--- config.mk ---
export PLATFORM = ihp-sg13g2
export DESIGN_NAME = adder63_rr_arbiter
export DESIGN_NICKNAME = d
export VERILOG_FILES = /design/src/rtl/adder_pkg.sv /design/src/rtl/customAdder63_57.sv /design/src/rtl/adder63_rr_arbiter.sv
export SDC_FILE = /design/constraint.sdc
export NUM_CORES = 1
export LEC_CHECK = 0
export ABC_AREA = 1
export BUFFER_PORTS_ARGS = -buffer_cell sg13g2_buf_2
export CAP_MARGIN = 10
export CORE_MARGIN = 20
export CORE_UTILIZATION = 45
export CTS_CLUSTER_DIAMETER = 150
export DETAILED_ROUTE_END_ITERATION = 6
export PLACE_DENSITY_LB_ADDON = 0.05
export SYNTH_ARGS = -nofsm -noshare
export SYNTH_HDL_FRONTEND = slang
export SYNTH_SLANG_ARGS = --single-unit
--- constraint.sdc ---
create_clock -name clk -period 4.3 [get_ports clk]
set_clock_uncertainty 0.15 [all_clocks]
set_input_delay 0.43 -clock clk [delete_from_list [all_inputs] [get_ports clk]]
set_output_delay 0.43 -clock clk [all_outputs]
set_load 0.01 [all_outputs]
--- src/rtl/adder_pkg.sv ---
// Shared definitions for the round-robin adder slice: operand/result widths
// and the result-register state encoding.
package adder_pkg;

  localparam int A_W   = 63;
  localparam int B_W   = 6;
  localparam int SUM_W = 64;

  typedef enum logic {
    ST_EMPTY = 1'b0,
    ST_FULL  = 1'b1
  } state_t;

endpackage

--- src/rtl/customAdder63_57.sv ---
// Combinational unsigned adder: 63-bit A plus zero-extended 6-bit B,
// producing a 64-bit sum whose top bit is the carry out.
module customAdder63_57
  import adder_pkg::*;
(
  input  logic [A_W-1:0]   i_a,
  input  logic [B_W-1:0]   i_b,
  output logic [SUM_W-1:0] o_sum
);

  logic [SUM_W-1:0] w_aExt;
  logic [SUM_W-1:0] w_bExt;

  assign w_aExt = {{(SUM_W-A_W){1'b0}}, i_a};
  assign w_bExt = {{(SUM_W-B_W){1'b0}}, i_b};
  assign o_sum  = w_aExt + w_bExt;

endmodule

--- src/rtl/adder63_rr_arbiter.sv ---
// Round-robin arbiter sharing one 63+6-bit adder among NUM_REQ requesters,
// with a single registered result slot drained through a valid/ready port.
module adder63_rr_arbiter
  import adder_pkg::*;
#(
  parameter int NUM_REQ = 4,
  parameter int IDW     = 2
) (
  input  logic                   clk,
  input  logic                   rst,
  input  logic [NUM_REQ-1:0]     req_valid,
  input  logic [NUM_REQ*A_W-1:0] req_a,
  input  logic [NUM_REQ*B_W-1:0] req_b,
  output logic [NUM_REQ-1:0]     req_ready,
  output logic                   rsp_valid,
  input  logic                   rsp_ready,
  output logic [SUM_W-1:0]       rsp_sum,
  output logic [IDW-1:0]         rsp_id,
  output logic [15:0]            busy_cnt
);

  state_t             r_state;
  state_t             w_nextState;
  logic [IDW-1:0]     r_lastGrant;
  logic [SUM_W-1:0]   r_sum;
  logic [IDW-1:0]     r_id;
  logic [15:0]        r_busyCnt;

  logic [NUM_REQ-1:0] w_grant;
  logic [IDW-1:0]     w_grantIdx;
  logic               w_found;
  logic               w_slotFree;
  logic               w_accept;
  logic [A_W-1:0]     w_opA;
  logic [B_W-1:0]     w_opB;
  logic [SUM_W-1:0]   w_sum;

  // Search starts one past the last winner and wraps, so every requester is
  // reached within NUM_REQ grants.
  always_comb begin
    w_grant    = '0;
    w_grantIdx = '0;
    w_found    = 1'b0;
    for (int k = 1; k <= NUM_REQ; k++) begin
      if (!w_found && req_valid[(int'(r_lastGrant) + k) % NUM_REQ]) begin
        w_found    = 1'b1;
        w_grantIdx = IDW'((int'(r_lastGrant) + k) % NUM_REQ);
        w_grant[(int'(r_lastGrant) + k) % NUM_REQ] = 1'b1;
      end
    end
  end

  assign w_slotFree = !rst && ((r_state == ST_EMPTY) || rsp_ready);
  assign req_ready  = w_slotFree ? w_grant : '0;
  assign w_accept   = |req_ready;

  assign w_opA = req_a[int'(w_grantIdx)*A_W +: A_W];
  assign w_opB = req_b[int'(w_grantIdx)*B_W +: B_W];

  customAdder63_57 u_adder (
    .i_a   (w_opA),
    .i_b   (w_opB),
    .o_sum (w_sum)
  );

  always_comb begin
    w_nextState = r_state;
    case (r_state)
      ST_EMPTY: if (w_accept) w_nextState = ST_FULL;
      ST_FULL:  if (rsp_ready && !w_accept) w_nextState = ST_EMPTY;
      default:  w_nextState = ST_EMPTY;
    endcase
  end

  always_ff @(posedge clk or posedge rst) begin
    if (rst) begin
      r_state     <= ST_EMPTY;
      r_lastGrant <= IDW'(NUM_REQ - 1);
      r_sum       <= '0;
      r_id        <= '0;
      r_busyCnt   <= '0;
    end else begin
      r_state <= w_nextState;
      if (w_accept) begin
        r_lastGrant <= w_grantIdx;
        r_sum       <= w_sum;
        r_id        <= w_grantIdx;
      end
      if ((r_state == ST_FULL) && !rsp_ready && (r_busyCnt != 16'hFFFF)) begin
        r_busyCnt <= r_busyCnt + 16'd1;
      end
    end
  end

  assign rsp_valid = (r_state == ST_FULL);
  assign rsp_sum   = r_sum;
  assign rsp_id    = r_id;
  assign busy_cnt  = r_busyCnt;

endmodule

Word-level counts from Yosys, hierarchy flattened --
Index checks and enable logic that the tools add are counted. Widths: inputs -> output; s select.
Storage, ports and cells: flip-flop bits (word level) 85, latch bits 0, bits in writable memories 0, bits in read-only memories 0, input bits 283, logic and storage cells 90, memories 0
Cells by class: add/sub/neg operators 6, multipliers 2, divide/modulo/power cells 0, order comparisons 8, eq/ne operators 1, shift operators 2, multiplexer cells 35, bitwise logic cells 8, reductions and logical operators 23
Operators with widths (count):
- $shiftx 252x9->63 | 1
- $add 63x6->64 | 1
- $shiftx 24x6->6 | 1
- $mux 4 | 5
- $mux 1 | 17
- $add 16x1->16 const B | 1
- $lt 3x4->1 const B | 4
- $ne 16x16->1 const B | 1
- $ge 3x1->1 const B | 4
- $or 4x4->4 | 3
- $logic_and 1x1->1 | 11
- $bmux 1 s2 | 4
- $demux 1 s2 | 4
- $mul 2x6->8 const B | 1
- $mux 2 | 4
- $reduce_or 2->1 | 4
- $logic_not 1->1 | 6
- $add 2x1->2 const B | 2
- $add 2x2->2 const B | 2
- $and 1x1->1 const A | 4
- $mul 2x2->4 const B | 1
- $reduce_or 4->1 | 1
- $pmux 1 s2 | 1
- $logic_or 1x1->1 | 1
- $not 1->1 | 1

Longest topological paths before layout --
Gate-level depths: netlist of run 1.
word-level depth 22, gate-level depth with buffers 34, depth with buffers taken out 31

Hierarchy --
Synthesis of run 1 repeated with hierarchy kept, for this count alone.
Unflattened totals: cell total of the unflattened synthesis 1116, area total of the unflattened synthesis 13055.6 um2
Modules (own cells, without submodules):
- adder63_rr_arbiter | times used 1, cells each 873, area an instance 10756.8 um2, sequential area each 4164.0 um2
- customAdder63_57 | times used 1, cells each 243, area an instance 2298.8 um2, sequential area each 0.0 um2

Worst setup path after synthesis of run 1 --
No wires, ideal clock.
kind input-to-reg, start point input port req_valid[3], end point register r_sum[47] (netlist: rsp_sum[47]), library setup time 0.119 ns, arrival 2.966 ns, data required time 4.031 ns, path slack 1.065 ns, cell stages on the path 30, path buffers 4, cells stage by stage nor3_2 nor2_2 nor2_2 nand2_1 nand3_1 buf_4 nand2_2 inv_4 buf_16 a21oi_2 o21ai_1 nand2_1 xor2_1 nand3_1 nand2_2 nand2_2 nand2_2 nand4_1 buf_4 nor3_2 nand4_1 buf_4 nor3_2 nand4_1 nor3_2 nand3_1 nor2_2 nand2_1 nand3_1 nand2_2
On the way: cells in the longest elaborated chain, start to end 16
RTL lines:
- from (decl) | RTL line adder63_rr_arbiter.sv:11 | input logic [NUM_REQ-1:0] req_valid,
- $bmux 1 s2 | RTL line adder63_rr_arbiter.sv:45 | if (!w_found && req_valid[(int'(r_lastGrant) + k) % NUM_REQ]) begin
- $mux 1 (not written as such) (2 in a row) | RTL line adder63_rr_arbiter.sv:45
- $mux 1 | RTL line adder63_rr_arbiter.sv:45
- $logic_not 1->1 | RTL line adder63_rr_arbiter.sv:45
- $logic_and 1x1->1 | RTL line adder63_rr_arbiter.sv:45
- $mux 1 | RTL line adder63_rr_arbiter.sv:45
- $logic_not 1->1 | RTL line adder63_rr_arbiter.sv:45
- $logic_and 1x1->1 | RTL line adder63_rr_arbiter.sv:45
- $mux 1 | RTL line adder63_rr_arbiter.sv:45
- $logic_not 1->1 | RTL line adder63_rr_arbiter.sv:45
- $logic_and 1x1->1 | RTL line adder63_rr_arbiter.sv:45
- $mux 2 | RTL line adder63_rr_arbiter.sv:45
- $mul 2x6->8 or $mul 2x2->4 (tied branches) | RTL line adder63_rr_arbiter.sv:57, adder63_rr_arbiter.sv:58
- $shiftx 252x9->63 or $shiftx 24x6->6 (tied branches) | RTL line adder63_rr_arbiter.sv:57, adder63_rr_arbiter.sv:58
- $add 63x6->64 | RTL line customAdder63_57.sv:16 | assign o_sum = w_aExt + w_bExt;
- to (signal assigned) | RTL line adder63_rr_arbiter.sv:86 | r_sum <= w_sum;
- to (decl) | RTL line adder63_rr_arbiter.sv:25 | logic [SUM_W-1:0] r_sum;
Parallel ways exist; a longest one is shown, timed or not. The select of a mux whose other input is x is not followed. A chain may end at the register's enable or synchronous reset.

Worst setup path in the final report of run 1 --
start point register r_lastGrant[0], end point register r_sum[60] (netlist: rsp_sum[60])
On the way: cells in the longest elaborated chain, start to end 17
RTL lines:
- from (decl) | RTL line adder63_rr_arbiter.sv:24 | logic [IDW-1:0] r_lastGrant;
- from (signal assigned) | RTL line adder63_rr_arbiter.sv:78 | r_lastGrant <= IDW'(NUM_REQ - 1);
- from (signal assigned) | RTL line adder63_rr_arbiter.sv:85 | r_lastGrant <= w_grantIdx;
- $add 2x1->2 | RTL line adder63_rr_arbiter.sv:45, adder63_rr_arbiter.sv:47, adder63_rr_arbiter.sv:48
- $bmux 1 s2 | RTL line adder63_rr_arbiter.sv:45
- $mux 1 (not written as such) (2 in a row) | RTL line adder63_rr_arbiter.sv:45
- $mux 1 | RTL line adder63_rr_arbiter.sv:45
- $logic_not 1->1 | RTL line adder63_rr_arbiter.sv:45
- $logic_and 1x1->1 | RTL line adder63_rr_arbiter.sv:45
- $mux 1 | RTL line adder63_rr_arbiter.sv:45
- $logic_not 1->1 | RTL line adder63_rr_arbiter.sv:45
- $logic_and 1x1->1 | RTL line adder63_rr_arbiter.sv:45
- $mux 1 | RTL line adder63_rr_arbiter.sv:45
- $logic_not 1->1 | RTL line adder63_rr_arbiter.sv:45
- $logic_and 1x1->1 | RTL line adder63_rr_arbiter.sv:45
- $mux 2 | RTL line adder63_rr_arbiter.sv:45
- $mul 2x6->8 or $mul 2x2->4 (tied branches) | RTL line adder63_rr_arbiter.sv:57, adder63_rr_arbiter.sv:58
- $shiftx 252x9->63 or $shiftx 24x6->6 (tied branches) | RTL line adder63_rr_arbiter.sv:57, adder63_rr_arbiter.sv:58
- $add 63x6->64 | RTL line customAdder63_57.sv:16
Parallel ways exist; a longest one is shown, timed or not. The select of a mux whose other input is x is not followed.

==> results of run 1 <==
## final timing paths
path | slack (ns) | depth (start not counted) | to
max | 0.37 | 30 | rsp_sum[60]
min | 0.14 | 2 | rsp_sum[58]
max reg2reg | 0.37 | 30 | rsp_sum[60]
min reg2reg | 0.14 | 2 | rsp_sum[58]
max in group asynchronous | 2.76 | 6 | rsp_sum[39]
min in group asynchronous | 0.26 | 2 | busy_cnt[4]
## cells by family after synthesis
logic type | Yosys count | share of synthesized area, %
XOR/XNOR | 39 | 4.34
AO/OA/AOI/OAI | 331 | 24.7
buffers and inverters | 174 | 10.4
flip-flops | 85 | 31.9
multiplexers | 2 | 0.278
AND/OR/NAND/NOR | 445 | 28.3
## metal layers
layer / track usage, % / wire length [um]
Metal5: 0 / 7
Metal2: 25.7 / 18800
Metal3: 21.0 / 20100
Metal4: 0.110 / 887
## registers in the layout (all words and copies together) (netlist names)
register,flops
rsp_id,2
rsp_valid,1
busy_cnt,16
r_lastGrant,2
rsp_sum,64
## synth_stat cells
| master | count |
|---|---|
| nor3_1 | 17 |
| a22oi_1 | 35 |
| nand2_2 | 18 |
| nand4_1 | 21 |
| a21o_1 | 32 |
| nand3_1 | 56 |
| a21oi_2 | 8 |
| nor2_1 | 82 |
| nor2_2 | 13 |
| nand2b_1 | 15 |
| nor3_2 | 6 |
| or2_1 | 1 |
| buf_4 | 4 |
| inv_1 | 106 |
| buf_16 | 3 |
| nor2b_1 | 11 |
| nand2b_2 | 1 |
| nand3b_1 | 2 |
| dfrbpq_1 | 85 |
| buf_1 | 30 |
| nor4_1 | 2 |
| nand2_1 | 195 |
| and2_1 | 5 |
| o21ai_1 | 59 |
| xor2_1 | 12 |
| inv_8 | 1 |
| inv_4 | 3 |
| buf_8 | 5 |
| xnor2_1 | 27 |
| a21oi_1 | 197 |
| buf_2 | 22 |
| mux2_1 | 2 |
## final cells by class
cell class | count | area [um^2]
Timing Repair Buffer | 492 | 4390
Fill cell | 1639 | 10700
Clock buffer | 17 | 749
Clock inverter | 11 | 59.9
Inverter | 110 | 628
Multi-Input combinational cell | 817 | 7550
Sequential cell | 85 | 4170
## worst max-delay path: cells and delay by family, from the launching register on
family | cells | cell delay (ns)
and+or+nand+nor | 15 | 1.59
AOI/OAI and AO/OA | 3 | 0.25
buffers and inverters | 11 | 1.42
DFF | 1 | 0.28
xor gates and xnor gates | 1 | 0.11
## placed cells by master, fill, tap and decap left out, drive strengths merged
cell type and n:
a21o 32, a21oi 205, a22oi 35, and2 5, buf 509, dfrbpq 85
inv 121, mux2 2, nand2 213, nand2b 16, nand3 56, nand3b 2
nand4 21, nor2 95, nor2b 11, nor3 23, nor4 2, o21ai 59
or2 1, xnor2 27, xor2 12
## what timing repair did
action,CTS,global route
endpoints found under the setup margin,0,24
hold buffers,0,0
setup buffers,0,12
hold endpoints to repair,0,0
gates resized for setup,0,15
## stage by stage
step	worst slack, ns	util [%]	setup TNS [ns]	instances
4_1_cts	0.127	61.5	0	1520
5_1_grt	-0.0213	62.1	-0.0213	1532
2_1_floorplan	1.07	-	0	1076
6_report	0.371	62.1	0	1532
3_5_place_dp	0.0744	58.7	0	1492
3_3_place_gp	0.104	58.7	0	1492
==> flow_summary.ini, run 1 <==
[run_status]
status = finished, violations left
violations = fanout limit

[floorplanning]
n_tap_cell = 0
die_width_um = 210
die_y_um = 210
die-area_um2 = 44200
core_area_um2 = 28300
rows = 44
ios = 370
start_util_pct = 46.1

[synthesis]
synthesis.area_um2 = 13000
syn_avg_cell_area_um2 = 12.1
yosysSeqAreaShare_pct = 31.9
yosysWarnings = 1
synth_area_leaders = dfrbpq_1, a21oi_1, nand2_1, nor2_1, inv_1
syn_nets = 1359
synth_top_area_share_pct = 31.9
yosysUniqueCellTypes = 32
ys_ff_latch = 85
syn_inst = 1076
yosys.area.top_type = dfrbpq_1

[detailed_routing]
vias = 8574
vias_per_cell = 5.60
drt_iter0_markers = 342
wire_per_inst_um = 26.0
postRouteAntennaNets = 0
drt_pre_antenna_iters = 4
wirelength_mm = 39.8
remaining_drc_errors = 0

[grt]
grt_max_degree = 17
grt_pass1_vias = 8950
grt_use_total_pct = 11.6
grt_pass1_wl_mm = 58.9
antenna_found_initial = 0
gr-total-overflow = 0

[sta]
max-slew-margin-rel_pct = 86.1
timing.final.crit_share_pct = 91.4
finalHoldViolations = 0
whs_ns = 0.137
slew_viol_final = 0
fmax_mhz = 255
tightest_slew_ns = 0.348
drv_fanout = 1
setup_viol = 0
period_needed_ns = 3.93

[flow_run]
max_cap_viol_count = 0

[worst_setup_path]
r2r-start = r_lastGrant[0]
crit_slowest_cell = dfrbpq_1
crit_fanout = 8
crit_path_end_kind = flip-flop
startpoint_type = flip-flop
critPathRequiredTime_ns = 4.32
arrival_ns = 3.95
critPathKind = flip-flop to flip-flop
max_stage_delay_ns = 0.28
startpoint = r_lastGrant[0]

[placement]
placed_area_um2 = 16600
port_buffers = 369
gp_congestion = 0.678
hpwl_mm = 34.4

[cells_and_area]
nNetsFinal = 1806
final_area_um2 = 17500
layout-drive-gt1-share_pct = 30.4
antenna_cells = 0
synthToLayoutAreaGrowth_pct = 34.6

[cts]
cts.sinks = 85
cts_htree_levels = 4
cts_buffer_depth = 2
cts_buffers = 17
clock_latency_ns = 0.29
cts_root_buf = buf_8
cts_tree = built
cts.clk_slew.worst_paths_ns = 0.03

[hold_path]
min_from = rsp_sum[58]
hold_class = flip-flop to flip-flop
Power of run 1 is not shown: default switching activity piles up to over one toggle a cycle in this logic, so the estimate is an artifact.
==> run 2, diff against run 1 <==
--- a/config.mk
+++ b/config.mk
@@ -5,7 +5,6 @@
 export SDC_FILE = /design/constraint.sdc
 export NUM_CORES = 1
 export LEC_CHECK = 0
-export ABC_AREA = 1
 export BUFFER_PORTS_ARGS = -buffer_cell sg13g2_buf_2
 export CAP_MARGIN = 10
 export CORE_MARGIN = 20
==> constraint.sdc (replaced) <==
create_clock -name clk -period 3.15 [get_ports clk]
set_clock_uncertainty 0.15 [all_clocks]
set_input_delay 0.315 -clock clk [delete_from_list [all_inputs] [get_ports clk]]
set_output_delay 0.315 -clock clk [all_outputs]
set_load 0.01 [all_outputs]
==> run 2 against run 1 <==
The flow still finishes with violations (fanout limit). Sequential share of layout area grew 1.0 points. Cell area fell by 4.3%. Count of clock-buffer cells in the layout is the same. Cell count down 25%. Register-to-register slack got worse by 0.16 ns. Routed wire length fell by 8.5%. Die area is 3.7% lower. Synthesized area down 4.5%. First-iteration DRC count is 9.4% lower. Critical path type unchanged.
==> flow_summary.ini, run 2 <==
[sta]
fmax_mhz = 341
rsz0062_at_grt = false
tightest_slew_ns = 0.419
slew_viol_final = 0
timing.final.crit_share_pct = 93.2
whs_ns = 0.121
period_needed_ns = 2.94
max-slew-margin-rel_pct = 83.3
setup_viol = 0
finalHoldViolations = 0
setup_slack_ns = 0.215
drv_fanout = 1

[cts]
ctsResizeCount = 0
cts_htree_levels = 4
cts_buffers = 17
cts_root_buf = buf_8
cts.clk_slew.worst_paths_ns = 0.03
cts.sinks = 85
clock_latency_ns = 0.30
cts_buffer_depth = 2
cts.hold.buffers_added = 0
cts_tree = built

[synthesis]
yosysWarnings = 1
syn_nets = 985
yosys.area.top_type = dfrbpq_1
yosys_most_used_dff = dfrbpq_1
yosysSeqAreaShare_pct = 33.5
ys_top_cells_by_count = dfrbpq_1, nand3_1, nand2_1
syn_avg_cell_area_um2 = 17.7
synth.most_common_cell = dfrbpq_1
synth_area_leaders = dfrbpq_1, mux4_1, nand3_1, nand2_1, nand4_1
synth_top_area_share_pct = 33.5
yosysUniqueCellTypes = 33
syn_inst = 702
synthesis.area_um2 = 12400
ys_ff_latch = 85

[placement]
gp_congestion = 0.641
dp_slack_ns = -0.0236
placed_area_um2 = 16000
hpwl_mm = 31.5
port_buffers = 369

[floorplanning]
core_area_um2 = 27000
die_width_um = 206
start_util_pct = 46.1
die_y_um = 206
rows = 43
die-area_um2 = 42600
ios = 370
n_tap_cell = 0

[detailed_routing]
postRouteAntennaNets = 0
remaining_drc_errors = 0
wirelength_mm = 36.4
wire_per_inst_um = 31.7
metal2_length_mm = 18.7
drt_iter0_markers = 310
drt_pre_antenna_iters = 5
wl_metal4_um = 649
dr_wl_metal3_mm = 17.0
vias_per_cell = 6.03
vias = 6917

[grt]
grt_pass1_wl_mm = 52.8
grt_pass1_vias = 7297
antenna_found_initial = 0
grt_max_degree = 17
gr-total-overflow = 0
grt_use_total_pct = 11.1

[worst_setup_path]
arrival_ns = 2.96
crit_buf_inv = 4
crit_top_cell = nand4_1
critPathKind = flip-flop to flip-flop
critPathRequiredTime_ns = 3.18
crit_fanout = 8
worstPathCellList = nand2b_2 > a21o_1 > a221oi_1 > buf_4 > buf_2 > mux4_1 > and4_1 > nand4_1 > nor3_2 > buf_8 > buf_1 > nand4_1 > or3_1 > nand3_1
crit_path_end_kind = flip-flop
cp_top_family = simple AND/OR/NAND/NOR gates
crit_slowest_cell = nand4_1
startpoint_type = flip-flop
max_stage_delay_ns = 0.29

[power_and_ir_drop]
vdd.ir_drop.worst_v = 0.00430
cellLeakagePower_nw = 752
power_density_nw_per_um2 = 402

[run_status]
status = finished, violations left
violations = fanout limit

[cells_and_area]
final_area_um2 = 16800
multi_input_area_um2 = 7410
synthToLayoutAreaGrowth_pct = 35.0
layout-drive-gt1-share_pct = 35.7
largest_reg_flops = 64
nNetsFinal = 1422
final_common_cell = buf_2
regArea_um2 = 4160
mostFrequentLayoutCells = buf_2, buf_1, dfrbpq_1
antenna_cells = 0
fillCellCount = 1429

[hold_path]
hold_class = primary input to flip-flop

[flow_run]
max_cap_viol_count = 0
## run 2: layout make-up
class	instances	share of cell area, %
clock inverter	11	0.356
sequential	85	24.8
inverter	22	0.713
timing repair buffer	476	25.6
clock buffer	17	4.46
multi-input combinational	537	44.1
## run 2: logic make-up after synthesis
family / count (synthesis) / synth area share (%)
simple gates: 342 / 26.1
flops: 85 / 33.5
buf+inv: 80 / 7.00
mux: 78 / 22.3
compound gates: 74 / 6.16
xor+xnor: 43 / 5.01
## run 2: power breakdown
part           total, mW  internal (mW)  switching, mW
clock network       1.14          0.770          0.365
logic               3.32           1.68           1.64
registers           2.29           2.11          0.179
total               6.75           4.57           2.18
## run 2: metal layers
metal | vias to the layer above | part of all wire (%) | GRT usage (%)
Metal4 | 0 | 1.8 | 0
Metal2 | 3154 | 51 | 26.5
Metal3 | 108 | 47 | 18.7
Metal1 | 3655 | - | -
Metal5 | - | 0 | 0
## run 2: worst paths after layout
kind / startpoint / endpoint / slack (ns) / cells after the start
max in group asynchronous: rst / rsp_sum[9] / 1.89 / 5
setup / recovery: r_lastGrant[1] / rsp_sum[52] / 0.21 / 14
hold reg to reg: rsp_sum[10] / rsp_sum[10] / 0.13 / 2
min in group asynchronous: rst / rsp_sum[60] / 0.17 / 2
hold / removal: rsp_ready / rsp_valid / 0.12 / 3
setup reg to reg: r_lastGrant[1] / rsp_sum[52] / 0.21 / 14
## run 2: tightest hold or removal path, cell delays in order
cell and delay, ns:
buf_2 0.05, nor2b_1 0.08, nand2b_1 0.09
## run 2: per-stage QoR
step | utilization, % | TNS (ns) | power, mW | std cells
after CTS | 62.1 | 0 | 6.79 | 1146
after global placement | 59.1 | 0 | 5.62 | 1118
after detailed placement | 59.1 | -0.0236 | 5.65 | 1118
final | 62.2 | 0 | 6.75 | 1148
after floorplan | - | 0 | 4.61 | 702
after global routing | 62.2 | 0 | 7.15 | 1148
## run 2: what timing repair did
item / in CTS / in global routing
setup buffers: 0 / 2
hold endpoints to repair: 0 / 0
endpoints found under the setup margin: 0 / 8
(Power assumes the default switching activity.)
